[config.mk]
export PLATFORM = ihp-sg13g2
export DESIGN_NAME = seq_magnitude_comparator
export DESIGN_NICKNAME = d
export VERILOG_FILES = /design/src/rtl/cmp_pkg.sv /design/src/rtl/chunk_comparator.sv /design/src/rtl/seq_magnitude_comparator.sv
export SDC_FILE = /design/constraint.sdc
export NUM_CORES = 1
export LEC_CHECK = 0
export CORE_MARGIN = 22
export CORE_UTILIZATION = 43
export DETAILED_ROUTE_END_ITERATION = 16
export DONT_BUFFER_PORTS = 1
export PLACE_DENSITY = 0.56
export SLEW_MARGIN = 10
export SYNTH_ARGS = -nofsm -noshare
export SYNTH_HDL_FRONTEND = slang
export SYNTH_SLANG_ARGS = --single-unit
[constraint.sdc]
create_clock -name clk -period 2.5 [get_ports clk]
set_clock_uncertainty 0.15 [all_clocks]
set_input_delay 0.125 -clock clk [delete_from_list [all_inputs] [get_ports clk]]
set_output_delay 0.125 -clock clk [all_outputs]
set_load 0.1 [all_outputs]
[src/rtl/cmp_pkg.sv]
// Shared types for the sequential magnitude comparator: FSM states, one-hot result codes, chunk count.
package cmp_pkg;

  typedef enum logic [1:0] {IDLE, RUN, DONE} cmp_state_e;

  // Result bit order is {lt, eq, gt}
  localparam logic [2:0] CMP_LT = 3'b100;
  localparam logic [2:0] CMP_EQ = 3'b010;
  localparam logic [2:0] CMP_GT = 3'b001;

  function automatic int nchunk(input int width, input int chunk);
    return width / chunk;
  endfunction

endpackage

[src/rtl/chunk_comparator.sv]
// Combinational CHUNK-bit unsigned magnitude compare; zero latency, no flow control.
module chunk_comparator #(
  parameter int CHUNK = 4
) (
  input  logic [CHUNK-1:0] a,
  input  logic [CHUNK-1:0] b,
  output logic             lt,
  output logic             eq,
  output logic             gt
);

  assign lt = (a < b);
  assign eq = (a == b);
  assign gt = (a > b);

endmodule

[src/rtl/seq_magnitude_comparator.sv]
// MSB-first multi-cycle comparator, CHUNK bits/cycle, valid/ready in and out; result held until out_ready.
// SEQ_CMP_EARLY_EXIT_EN: stop at the first unequal chunk (1..NCHUNK cycles); otherwise always NCHUNK cycles.
module seq_magnitude_comparator
  import cmp_pkg::*;
#(
  parameter int WIDTH = 32,
  parameter int CHUNK = 4
) (
  input  logic             clk,
  input  logic             rst,
  input  logic             in_valid,
  output logic             in_ready,
  input  logic [WIDTH-1:0] a,
  input  logic [WIDTH-1:0] b,
  input  logic             signed_mode,
  output logic             out_valid,
  input  logic             out_ready,
  output logic             lt,
  output logic             eq,
  output logic             gt
);

  localparam int NCHUNK = nchunk(WIDTH, CHUNK);
  localparam int IDX_W  = (NCHUNK > 1) ? $clog2(NCHUNK) : 1;
  localparam logic [WIDTH-1:0] MSB_MASK = WIDTH'(1) << (WIDTH - 1);

  cmp_state_e       state;
  logic [WIDTH-1:0] a_q, b_q;
  logic [IDX_W-1:0] idx;
  logic [WIDTH-1:0] sign_mask;
  logic [CHUNK-1:0] a_chunk, b_chunk;
  logic             c_lt, c_eq, c_gt;
  logic [2:0]       chunk_res;
`ifndef SEQ_CMP_EARLY_EXIT_EN
  logic             found_q;
  logic [2:0]       res_q;
`endif

  assign in_ready = (state == IDLE);

  // Flipping both MSBs maps two's-complement order onto unsigned order
  assign sign_mask = signed_mode ? MSB_MASK : '0;

  assign a_chunk = a_q[int'(idx) * CHUNK +: CHUNK];
  assign b_chunk = b_q[int'(idx) * CHUNK +: CHUNK];

  chunk_comparator #(.CHUNK(CHUNK)) u_chunk_cmp (
    .a  (a_chunk),
    .b  (b_chunk),
    .lt (c_lt),
    .eq (c_eq),
    .gt (c_gt)
  );

  assign chunk_res = c_lt ? CMP_LT : (c_gt ? CMP_GT : CMP_EQ);

  always_ff @(posedge clk or posedge rst) begin
    if (rst) begin
      state       <= IDLE;
      a_q         <= '0;
      b_q         <= '0;
      idx         <= '0;
      out_valid   <= 1'b0;
      {lt, eq, gt} <= 3'b000;
`ifndef SEQ_CMP_EARLY_EXIT_EN
      found_q     <= 1'b0;
      res_q       <= CMP_EQ;
`endif
    end else begin
      case (state)
        IDLE: begin
          if (in_valid) begin
            a_q   <= a ^ sign_mask;
            b_q   <= b ^ sign_mask;
            idx   <= IDX_W'(NCHUNK - 1);
            state <= RUN;
`ifndef SEQ_CMP_EARLY_EXIT_EN
            found_q <= 1'b0;
            res_q   <= CMP_EQ;
`endif
          end
        end
        RUN: begin
`ifdef SEQ_CMP_EARLY_EXIT_EN
          if (!c_eq || idx == '0) begin
            {lt, eq, gt} <= chunk_res;
            out_valid    <= 1'b1;
            state        <= DONE;
          end else begin
            idx <= idx - 1'b1;
          end
`else
          // The first unequal chunk decides; later chunks are walked only for fixed latency
          if (!found_q && !c_eq) begin
            found_q <= 1'b1;
            res_q   <= chunk_res;
          end
          if (idx == '0) begin
            {lt, eq, gt} <= found_q ? res_q : chunk_res;
            out_valid    <= 1'b1;
            state        <= DONE;
          end else begin
            idx <= idx - 1'b1;
          end
`endif
        end
        DONE: begin
          if (out_ready) begin
            out_valid    <= 1'b0;
            {lt, eq, gt} <= 3'b000;
            state        <= IDLE;
          end
        end
        default: state <= IDLE;
      endcase
    end
  end

endmodule

### After elaboration in Yosys (flattened, before gate mapping)

Index checks and enable logic that the tools add are counted.

* output and inout port bits: 5
* logic and storage cells: 63
* input port bits: 69
* flip-flop bits (word level): 77

* magnitude comparators: 2
* reduce and logical (&&, ||, !) cells: 12
* bitwise gates (word level): 2
* add/subtract/negate cells: 1
* multiplexer cells: 26
* shifts and indexed selects: 2
* equality and inequality tests: 8

Operators by type and width (count)
* $shiftx A32 B6 Y4: 2
* $xor A32 B32 Y32: 2
* $mux W32: 1
* $mux W3: 6
* $pmux W3 S2: 2
* $reduce_and A3 Y1: 4
* $ne A2 B2 Y1 const B: 5
* $pmux W1 S2: 5
* $mux W2: 4
* $mux W1: 7
* $pmux W2 S3: 1
* $eq A4 B4 Y1: 1
* $gt A4 B4 Y1: 1
* $lt A4 B4 Y1: 1
* $reduce_bool A2 Y1: 2
* $logic_not A3 Y1: 1
* $sub A3 B1 Y3 const B: 1
* $eq A2 B1 Y1 const B: 1
* $eq A2 B2 Y1 const B: 1
* $logic_not A1 Y1: 2
* $logic_not A2 Y1: 1
* $reduce_and A2 Y1: 1
* $logic_and A1 B1 Y1: 1

### Longest topological paths before layout

Gate-level depths: netlist of the first run.

* depth in word-level cells: 7
* gate-level depth with buffers: 9
* mapped depth without buffers: 6

### Hierarchy

A second synthesis of the first run with hierarchy kept.

* cell total of the unflattened synthesis: 259
* area, all modules: 6778.5 um2

Modules (own cells, without submodules)
* seq_magnitude_comparator: seq. area each 3772.1 um2, area an instance 6569.9 um2, cells an instance 238, times used 1
* chunk_comparator: seq. area each 0.0 um2, area an instance 208.7 um2, cells an instance 21, times used 1

### Worst setup path after synthesis of the first run

Ideal clock, no wire load.

* path type: register to register
* from: register idx[1]
* to: register res_q[2]
* arrival time: 1.205 ns
* library setup time: 0.122 ns
* path slack: 1.022 ns
* data required time: 2.228 ns
* cell stages (with the launch flop): 9
* period minus slack after synthesis: 1.478 ns
* path buffers: 2
* cell sequence: dfrbpq_1 -> buf_16 -> inv_8 -> buf_16 -> mux2_1 -> a22oi_1 -> nand4_1 -> o21ai_1 -> mux2_1

* longest elaborated chain between the ends: 6

RTL lines
* start: declaration: RTL line seq_magnitude_comparator.sv:29 `logic [IDX_W-1:0] idx;`
* start signal: assignment: RTL line seq_magnitude_comparator.sv:75 `idx <= IDX_W'(NCHUNK - 1);`
* start signal: assignment: RTL line seq_magnitude_comparator.sv:103 `idx <= idx - 1'b1;`
* branches (longest 6 deep; another with $lt A4 B4 Y1)
* end signal: assignment: RTL line seq_magnitude_comparator.sv:96 `res_q <= chunk_res;`
* end: declaration: RTL line seq_magnitude_comparator.sv:36 `logic [2:0] res_q;`

Several ways; the timed one is not identified. The select of a mux whose other input is x is not followed.
A chain may end at the register's enable or synchronous reset.

### Worst setup path in the final report of the first run

Ends and elaborated chain as after synthesis.

==> impl_metrics.toml, run 1 <==
[run_status]
outcome = "complete, but fails checks"
violations = "fanout limit"

[worst_setup_path]
path_delay_family = "multiplexers"
cp.arrival_ns = 2.05
end_kind = "register"
cp.depth = 7
crit_type = "reg2reg"
crit_buf_inv = 2
crit_path_top_delay_cell = "dfrbpq_1"
ff2ff_path_depth = 7
worstPathCellList = "buf_1 -> buf_1 -> mux2_1 -> a22oi_1 -> nand4_1 -> o21ai_1 -> mux2_1"
cp_max_fo = 7
start_kind = "register"
worstPathRequired_ns = 2.57
slowest_delay_ns = 0.31

[logic_synthesis]
syn_nets = 414
synth_area_leaders = "dfrbpq_1 (50%), mux2_1 (18%), mux4_1 (6.6%)"
syn_area_um2 = 7526
synth_cell_type_count = 28
yosysTopAreaCellShare_pct = 50.12
avgSynthCellArea_um2 = 21.81
synth-seq-cells = 77
yosysSeqAreaShare_pct = 50.12
synth_comb_area_leader = "multiplexers"
synth.most_common_cell = "dfrbpq_1"
yosysTopAreaCell = "dfrbpq_1"
synth_common_cells = "dfrbpq_1 (77), mux2_1 (76), nand2b_1 (26)"
synthXorXnorAreaFrac_pct = 5.979
ys.flop_type = "dfrbpq_1"
ys.warnings.count = 1
syn_inst = 345
synth_compound_area_share_pct = 5.758
synth-simple-area-share_pct = 8.559
muxShareOfSynthArea_pct = 24.90

[pwr]
vdd_drop_max_v = 0.01123
p_leak_nw = 566.6
cellPowerDensity_nw_per_um2 = 660.4

[clock_tree]
cts_setup_buffers = 0
path_clk_slew_ns = 0.04
ctsHoldBuffers = 69
cts_sinks = 77
ctsResizeCount = 0
htree_levels = 4
clockRootBuffer = "buf_4"
cts_tree = "built"
cts_buffer_depth = 2
cts-buffers-inserted = 17
clk_latency_ns = 0.34

[floorplanning]
ios = 74
die_x_um = 176.3
row_count = 34
die_y_um = 176.3
start_util_pct = 44.36
die-area_um2 = 31080
core_um2 = 16960
tap_cells = 0

[global_route]
grt_pass1_wl_um = 22320
grt_pass1_vias = 3226
globalRouteOverflowTotal = 0
grt_use_total_pct = 6.522
antenna_found_initial = 0
grt_max_degree = 17

[route]
metal3RoutedLength_um = 6368
ant_nets = 0
wl_metal4_um = 64
wl_um = 14260
drc = 0
drtPass1Iterations = 4
drt_iter0_drc = 102
vias = 2845
wl_per_cell_um = 31.62
wl_metal2_um = 7828
via_per_inst = 6.308

[timing]
final_max_slew_viol_count = 0
holdWs_ns = 0.01700
finalSetupViolCount = 0
period_needed_ns = 1.978
fin_tns_setup_ns = 0
final.period_utilization_pct = 79.10
rsz0062_at_grt = "no"
clock.fmax_ghz = 0.5057
timing.slew.headroom_pct = 82.19
drv_fanout = 1
worst_pin_slew_ns = 0.4467
hold_viol_final = 0

[finish]
area_delta_synth_final_pct = 20.30
layout.nets = 519
num-fill-cells = 896
drive_above_1_share_pct = 4.435
final_util_pct = 53.37
insertedDiodeCount = 0

[placement]
gp_congestion = 0.5042
post-dp-hpwl_um = 10780
port_buffers = 0

[hold_path]
min_path_type = "in2reg"
holdPathStages = 5

[job]
cap_viol_max_count = 0
[flip-flops by register name (all words and copies together) (netlist names)]
signal and flops:
lt 1, res_q 3, eq 1, b_q 32, a_q 32, found_q 1, gt 1, idx 3
out_valid 1, state 2
[path summary, 6_finish.rpt]
kind                          start  slack, ns        to
setup reg to reg             idx[1]       0.52  res_q[2]
setup / recovery             idx[1]       0.52  res_q[2]
hold reg to reg            res_q[1]       0.15  res_q[1]
max in group asynchronous       rst       1.19   a_q[25]
min in group asynchronous       rst       0.26    b_q[8]
hold / removal             in_valid       0.02   b_q[31]
[power breakdown]
part	internal, mW	switching [mW]
Clock	0.486	0.326
Combinational	1.28	0.874
Sequential	2.52	0.496
[metrics by stage]
step                instances  worst slack, ns  power (mW)  instance area (um2)
floorplan                 345           0.6793       4.753                 7526
global placement          362           0.6572       5.096                 7519
detailed placement        362           0.5525       5.112                 7519
CTS                       451           0.5356       6.015                 9054
global route              451           0.3428       6.317                 9054
finish                    451           0.5225       5.979                 9054
[worst reg2reg max path: cells and delay by family, from the launching register on]
| family | cells | stage delay [ns] |
|---|---|---|
| buf+inv | 2 | 0.38 |
| flops | 1 | 0.31 |
| compound gates | 2 | 0.38 |
| simple gates | 1 | 0.22 |
| mux | 2 | 0.41 |
[per-layer routing]
metal   up-vias  GRT usage (%)  share of wire, %
Metal1     1514              -                 -
Metal4        0              0              0.45
Metal3       22          10.61                45
Metal2     1309          16.10                55
Metal5        -              0                 0
[layout make-up]
class,count,area (um2),area share (%)
Sequential cell,77,3772,41.66
Multi-Input combinational cell,236,3402,37.58
Timing Repair Buffer,103,1374,15.17
Clock buffer,17,391.9,4.329
Inverter,15,97.98,1.082
Clock inverter,3,16.33,0.1804
[cell families (layout without fill, tap and decap cells)]
group,after synthesis,in the layout
simple gates,72,72
mux,89,89
xor+xnor,31,31
compound gates,44,44
buf+inv,32,138
flops,77,77
[layout by cell type (no fill, tap or decap), drive strengths merged]
master	count
o21ai	21
buf	51
and2	1
nand2b	26
nor2b	4
nand2	12
mux2	76
a21oi	10
a21o	4
nand3b	5
and3	1
a22oi	8
inv	18
nand3	3
mux4	13
a221oi	1
nor3	2
xnor2	6
nor2	11
dlygate4sd3	69
nand4	6
or2	1
dfrbpq	77
xor2	25
No activity file was read; power rests on OpenSTA's default activity.
==> inputs of run 2 (changes only) <==
--- a/config.mk
+++ b/config.mk
@@ -5,11 +5,12 @@
 export SDC_FILE = /design/constraint.sdc
 export NUM_CORES = 1
 export LEC_CHECK = 0
+export ABC_AREA = 1
 export CORE_MARGIN = 22
 export CORE_UTILIZATION = 43
 export DETAILED_ROUTE_END_ITERATION = 16
 export DONT_BUFFER_PORTS = 1
-export PLACE_DENSITY = 0.56
+export PLACE_DENSITY = 0.57
 export SLEW_MARGIN = 10
 export SYNTH_ARGS = -nofsm -noshare
 export SYNTH_HDL_FRONTEND = slang
==> constraint.sdc (replaced) <==
create_clock -name clk -period 2 [get_ports clk]
set_clock_uncertainty 0.15 [all_clocks]
set_input_delay 0.1 -clock clk [delete_from_list [all_inputs] [get_ports clk]]
set_output_delay 0.1 -clock clk [all_outputs]
set_load 0.1 [all_outputs]
==> impl_metrics.toml, run 2 <==
[timing]
timing.slew.headroom_pct = 81.72
rsz0062_at_grt = "no"
drv_fanout = 1
period_needed_ns = 1.668
final.period_utilization_pct = 83.42
worst_pin_slew_ns = 0.4582
fin_tns_setup_ns = 0
final_max_slew_viol_count = 0
finalSetupViolCount = 0
hold_viol_final = 2
holdWs_ns = -0.004225
clock.fmax_ghz = 0.5994

[route]
vias = 3164
drt_iter0_drc = 132
ant_nets = 0
wl_per_cell_um = 25.25
wl_um = 14190
via_per_inst = 5.630
drtPass1Iterations = 4
drc = 0

[logic_synthesis]
synth_cell_type_count = 25
yosysSeqAreaShare_pct = 51.54
ys.flop_type = "dfrbpq_1"
yosysTopAreaCell = "dfrbpq_1"
avgSynthCellArea_um2 = 16.45
synth.most_common_cell = "nand2_1"
yosysTopAreaCellShare_pct = 51.54
synth_common_cells = "nand2_1 (85), dfrbpq_1 (77), inv_1 (43)"
syn_inst = 445
syn_area_um2 = 7319
ys.warnings.count = 1
synth-seq-cells = 77
syn_nets = 514
synth_area_leaders = "dfrbpq_1 (52%), nand2_1 (8.4%), mux2_1 (8.2%)"

[clock_tree]
clockRootBuffer = "buf_4"
cts-buffers-inserted = 17
cts_sinks = 77
htree_levels = 4
clk_latency_ns = 0.34
cts_setup_buffers = 0
cts_buffer_depth = 2
path_clk_slew_ns = 0.03
cts_tree = "built"

[finish]
drive_above_1_share_pct = 9.786
final_util_pct = 53.08
multiInputGateArea_um2 = 2910
layout_commonest_cell = "nand2_1"
insertedDiodeCount = 0
layout.area.seq_um2 = 3772
layout.nets = 630
mostFrequentLayoutCells = "nand2_1 (85), dfrbpq_1 (77), dlygate4sd3_1 (70), inv_1 (46), buf_1 (43)"
num-fill-cells = 931
area_delta_synth_final_pct = 21.24
top_regs = "a_q: 32 flops, b_q: 32 flops"

[floorplanning]
die_x_um = 174.5
core_um2 = 16720
tap_cells = 0
ios = 74
die_y_um = 174.5
row_count = 34
die-area_um2 = 30440
start_util_pct = 43.78

[placement]
post-dp-hpwl_um = 11050
port_buffers = 0
gp_congestion = 0.5121

[global_route]
grt_pass1_vias = 3490
metal3_usage_pct = 11.22
grt_use_total_pct = 6.787
gr-usage-metal4_pct = 0
globalRouteOverflowTotal = 0
grt.busiest_layer = "Metal2"
grt_max_degree = 17
grtUsagemetal2_pct = 16.53
grt_pass1_wl_um = 23010
antenna_found_initial = 0

[worst_setup_path]
end_kind = "register"
worstPathRequired_ns = 2.07
crit_type = "reg2reg"
cp.arrival_ns = 1.74
cp_max_fo = 7
crit_path_top_delay_cell = "dfrbpq_1"
worstPathCellList = "buf_1 -> buf_1 -> a21oi_1 -> nand2_1 -> nand2_1 -> a21oi_1 -> nand2_1 -> nand2_2 -> nand2_1 -> nand2b_1 -> nand2b_2 -> nand2_1 -> nand3_1 -> nand2_1"
slowest_delay_ns = 0.29
path_delay_family = "simple AND/OR/NAND/NOR gates"
crit_buf_inv = 2
start_kind = "register"
cpMostUsedCell = "nand2_1"

[pwr]
cellPowerDensity_nw_per_um2 = 771.5
p_leak_nw = 553.5
vdd_drop_max_v = 0.01506

[run_status]
violations = "hold timing, fanout limit"
outcome = "complete, but fails checks"

[hold_path]
min_path_type = "in2reg"

[job]
cap_viol_max_count = 0
run 2: layer usage:
metal,vias up,routed length [um]
Metal1,1716,-
Metal2,1427,7472
Metal3,21,6633
Metal4,0,84
Metal5,-,0
run 2: through the flow:
stage,cells,area (um2),setup WS [ns],power (mW)
finish,562,8874,0.3317,6.847
global route,562,8874,0.1135,7.301
CTS,562,8874,0.3214,6.889
detailed placement,472,7323,0.3333,5.754
global placement,472,7323,0.3397,5.724
floorplan,445,7319,0.2043,5.409
run 2: worst register-to-register path: cells and delay by family (launching register included):
| family | cells | stage delay (ns) |
|---|---|---|
| buffers and inverters | 2 | 0.32 |
| flip-flops | 1 | 0.29 |
| AO/OA/AOI/OAI | 2 | 0.17 |
| AND/OR/NAND/NOR | 10 | 0.62 |
run 2: what timing repair did:
item | in CTS | in global routing
hold buffers | 70 | 0
endpoints found under the hold margin | 71 | 0
gates resized for setup | 0 | 0
run 2: cell families after synthesis:
kind of cell | count (synthesis) | share of synthesized area [%]
AOI/OAI and AO/OA | 58 | 7.461
DFF | 77 | 51.54
muxes | 33 | 8.181
buffers and inverters | 67 | 8.701
xor gates and xnor gates | 2 | 0.3966
and+or+nand+nor | 208 | 23.72
run 2: path summary, 6_finish.rpt:
kind / slack [ns] / startpoint / cells after the start / end
worst min register to register: 0.14 / b_q[31] / 2 / b_q[31]
worst max register to register: 0.33 / idx[2] / 14 / lt
worst min-delay path: -0.004 / in_valid / 3 / a_q[2]
max in group asynchronous: 0.89 / rst / 4 / idx[0]
worst max-delay path: 0.33 / idx[2] / 14 / lt
min in group asynchronous: 0.31 / rst / 2 / a_q[17]
run 2: cell type report:
class / count / area share, %
Multi-Input combinational cell: 301 / 32.79
Clock buffer: 17 / 4.416
Sequential cell: 77 / 42.51
Timing Repair Buffer: 119 / 17.13
Clock inverter: 3 / 0.1840
Inverter: 45 / 2.965
run 2: power breakdown:
group,switching (mW),internal (mW)
logic,1.30,1.10
clock network,0.396,0.607
registers,0.369,3.08
==> inputs of run 3 (changes only) <==
==> constraint.sdc (replaced) <==
create_clock -name clk -period 1.7 [get_ports clk]
set_clock_uncertainty 0.15 [all_clocks]
set_input_delay 0.085 -clock clk [delete_from_list [all_inputs] [get_ports clk]]
set_output_delay 0.085 -clock clk [all_outputs]
set_load 0.1 [all_outputs]
==> impl_metrics.toml, run 3 (synthesized netlist as in run 2, its figures left out) <==
[run_status]
outcome = "complete, but fails checks"
violations = "fanout limit"

[finish]
layout_commonest_cell = "nand2_1"
area_delta_synth_final_pct = 23.45
layout.nets = 638
top_regs = "a_q: 32 flops, b_q: 32 flops"
mostFrequentLayoutCells = "nand2_1 (84), dfrbpq_1 (77), dlygate4sd3_1 (67), inv_1 (45), buf_1 (43)"
insertedDiodeCount = 0
num-fill-cells = 940
drive_above_1_share_pct = 12.11

[placement]
post-dp-hpwl_um = 11250
port_buffers = 0
gp_congestion = 0.5202

[floorplanning]
die-area_um2 = 30440
die_y_um = 174.5
tap_cells = 0
core_um2 = 16720
die_x_um = 174.5
row_count = 34
ios = 74
start_util_pct = 43.78

[global_route]
grt_use_total_pct = 6.674
antenna_found_initial = 0
grt_pass1_wl_um = 22710
grt_pass1_vias = 3518
grt_max_degree = 17
globalRouteOverflowTotal = 0

[clock_tree]
cts_sinks = 77
cts_tree = "built"
htree_levels = 4
cts-buffers-inserted = 17
cts_buffer_depth = 2
path_clk_slew_ns = 0.03
clockRootBuffer = "buf_4"
clk_latency_ns = 0.34

[timing]
hold_viol_final = 0
period_needed_ns = 1.587
worst_pin_slew_ns = 0.4618
finalSetupViolCount = 0
rsz0062_at_grt = "no"
timing.slew.headroom_pct = 81.58
drv_fanout = 1
final_max_slew_viol_count = 0
clock.fmax_ghz = 0.6302
final.period_utilization_pct = 93.34
fin_tns_setup_ns = 0

[hold_path]
min_path_type = "in2reg"

[route]
drt_iter0_drc = 99
ant_nets = 0
wl_metal4_um = 67
wl_metal2_um = 7586
metal3RoutedLength_um = 6513
drc = 0
via_per_inst = 5.481
wl_per_cell_um = 24.91
wl_um = 14200
highest_layer = "Metal5"
drtPass1Iterations = 4
vias = 3124

[worst_setup_path]
worstPathRequired_ns = 1.77
start_kind = "register"
cp_max_fo = 8
end_kind = "register"
crit_type = "reg2reg"
cp.arrival_ns = 1.65

[pwr]
p_leak_nw = 542.8
cellPowerDensity_nw_per_um2 = 906.2
power_mw = 8.188
vdd_drop_max_v = 0.01905

[job]
cap_viol_max_count = 0
[run 3: power breakdown]
part | internal (mW) | switching (mW)
clock network | 0.714 | 0.474
registers | 3.62 | 0.264
logic | 1.39 | 1.73
[run 3: area by class of cell]
class / instances / area, um2 / area share, %
clock inverters: 3 / 16.33 / 0.1807
flip-flops and latches: 77 / 3772 / 41.75
multi-input cells: 301 / 2918 / 32.29
inverters: 45 / 264.9 / 2.932
repair buffers: 127 / 1673 / 18.51
clock buffers: 17 / 391.9 / 4.337
[run 3: worst paths after layout]
path	end	cells past startpoint	from	slack [ns]
setup / recovery	lt	17	idx[2]	0.11
hold / removal	state[1]	2	out_ready	0.06
setup reg to reg	lt	17	idx[2]	0.11
hold reg to reg	a_q[13]	2	a_q[13]	0.14
max in group asynchronous	b_q[24]	4	rst	0.69
min in group asynchronous	a_q[23]	2	rst	0.20
[run 3: critical path, stage by stage (launching register included)]
cell and delay (ns):
dfrbpq_1 0.20, buf_8 0.10, inv_8 0.03, buf_2 0.08, buf_4 0.09, nand2_1 0.05
nand3_1 0.10, nand2_2 0.05, nand2_1 0.05, nand2b_1 0.06, nand2_1 0.07, nand2_2 0.05
nand2_1 0.06, nand2b_1 0.05, nand2b_2 0.08, nand2_1 0.06, nand3_1 0.09, nand2_1 0.05
[run 3: through the flow]
step	util (%)	setup slack [ns]	hold slack (ns)	std cells	instance area, um2
after floorplan	-	0.2839	0.01636	445	7325
after global placement	44.87	0.1676	0.01918	482	7501
after detailed placement	44.91	0.01881	0.01960	483	7508
after CTS	53.90	0.007240	0.04716	570	9010
after global routing	54.05	0.004287	0.04014	570	9036
final	54.05	0.1132	0.06284	570	9036
[run 3: repair_timing]
item                                    in CTS  in global routing
setup buffers                                0                  0
resized for setup                            0                  5
hold buffers                                67                  0
hold endpoints to repair                    75                  0
endpoints found under the setup margin       0                  7
[run 3: per-layer routing]
| metal | vias to the layer above | global-route usage, % |
|---|---|---|
| Metal3 | 23 | 11.18 |
| Metal2 | 1365 | 16.05 |
| Metal1 | 1730 | - |
| Metal5 | - | 0 |
| Metal4 | 6 | 0 |
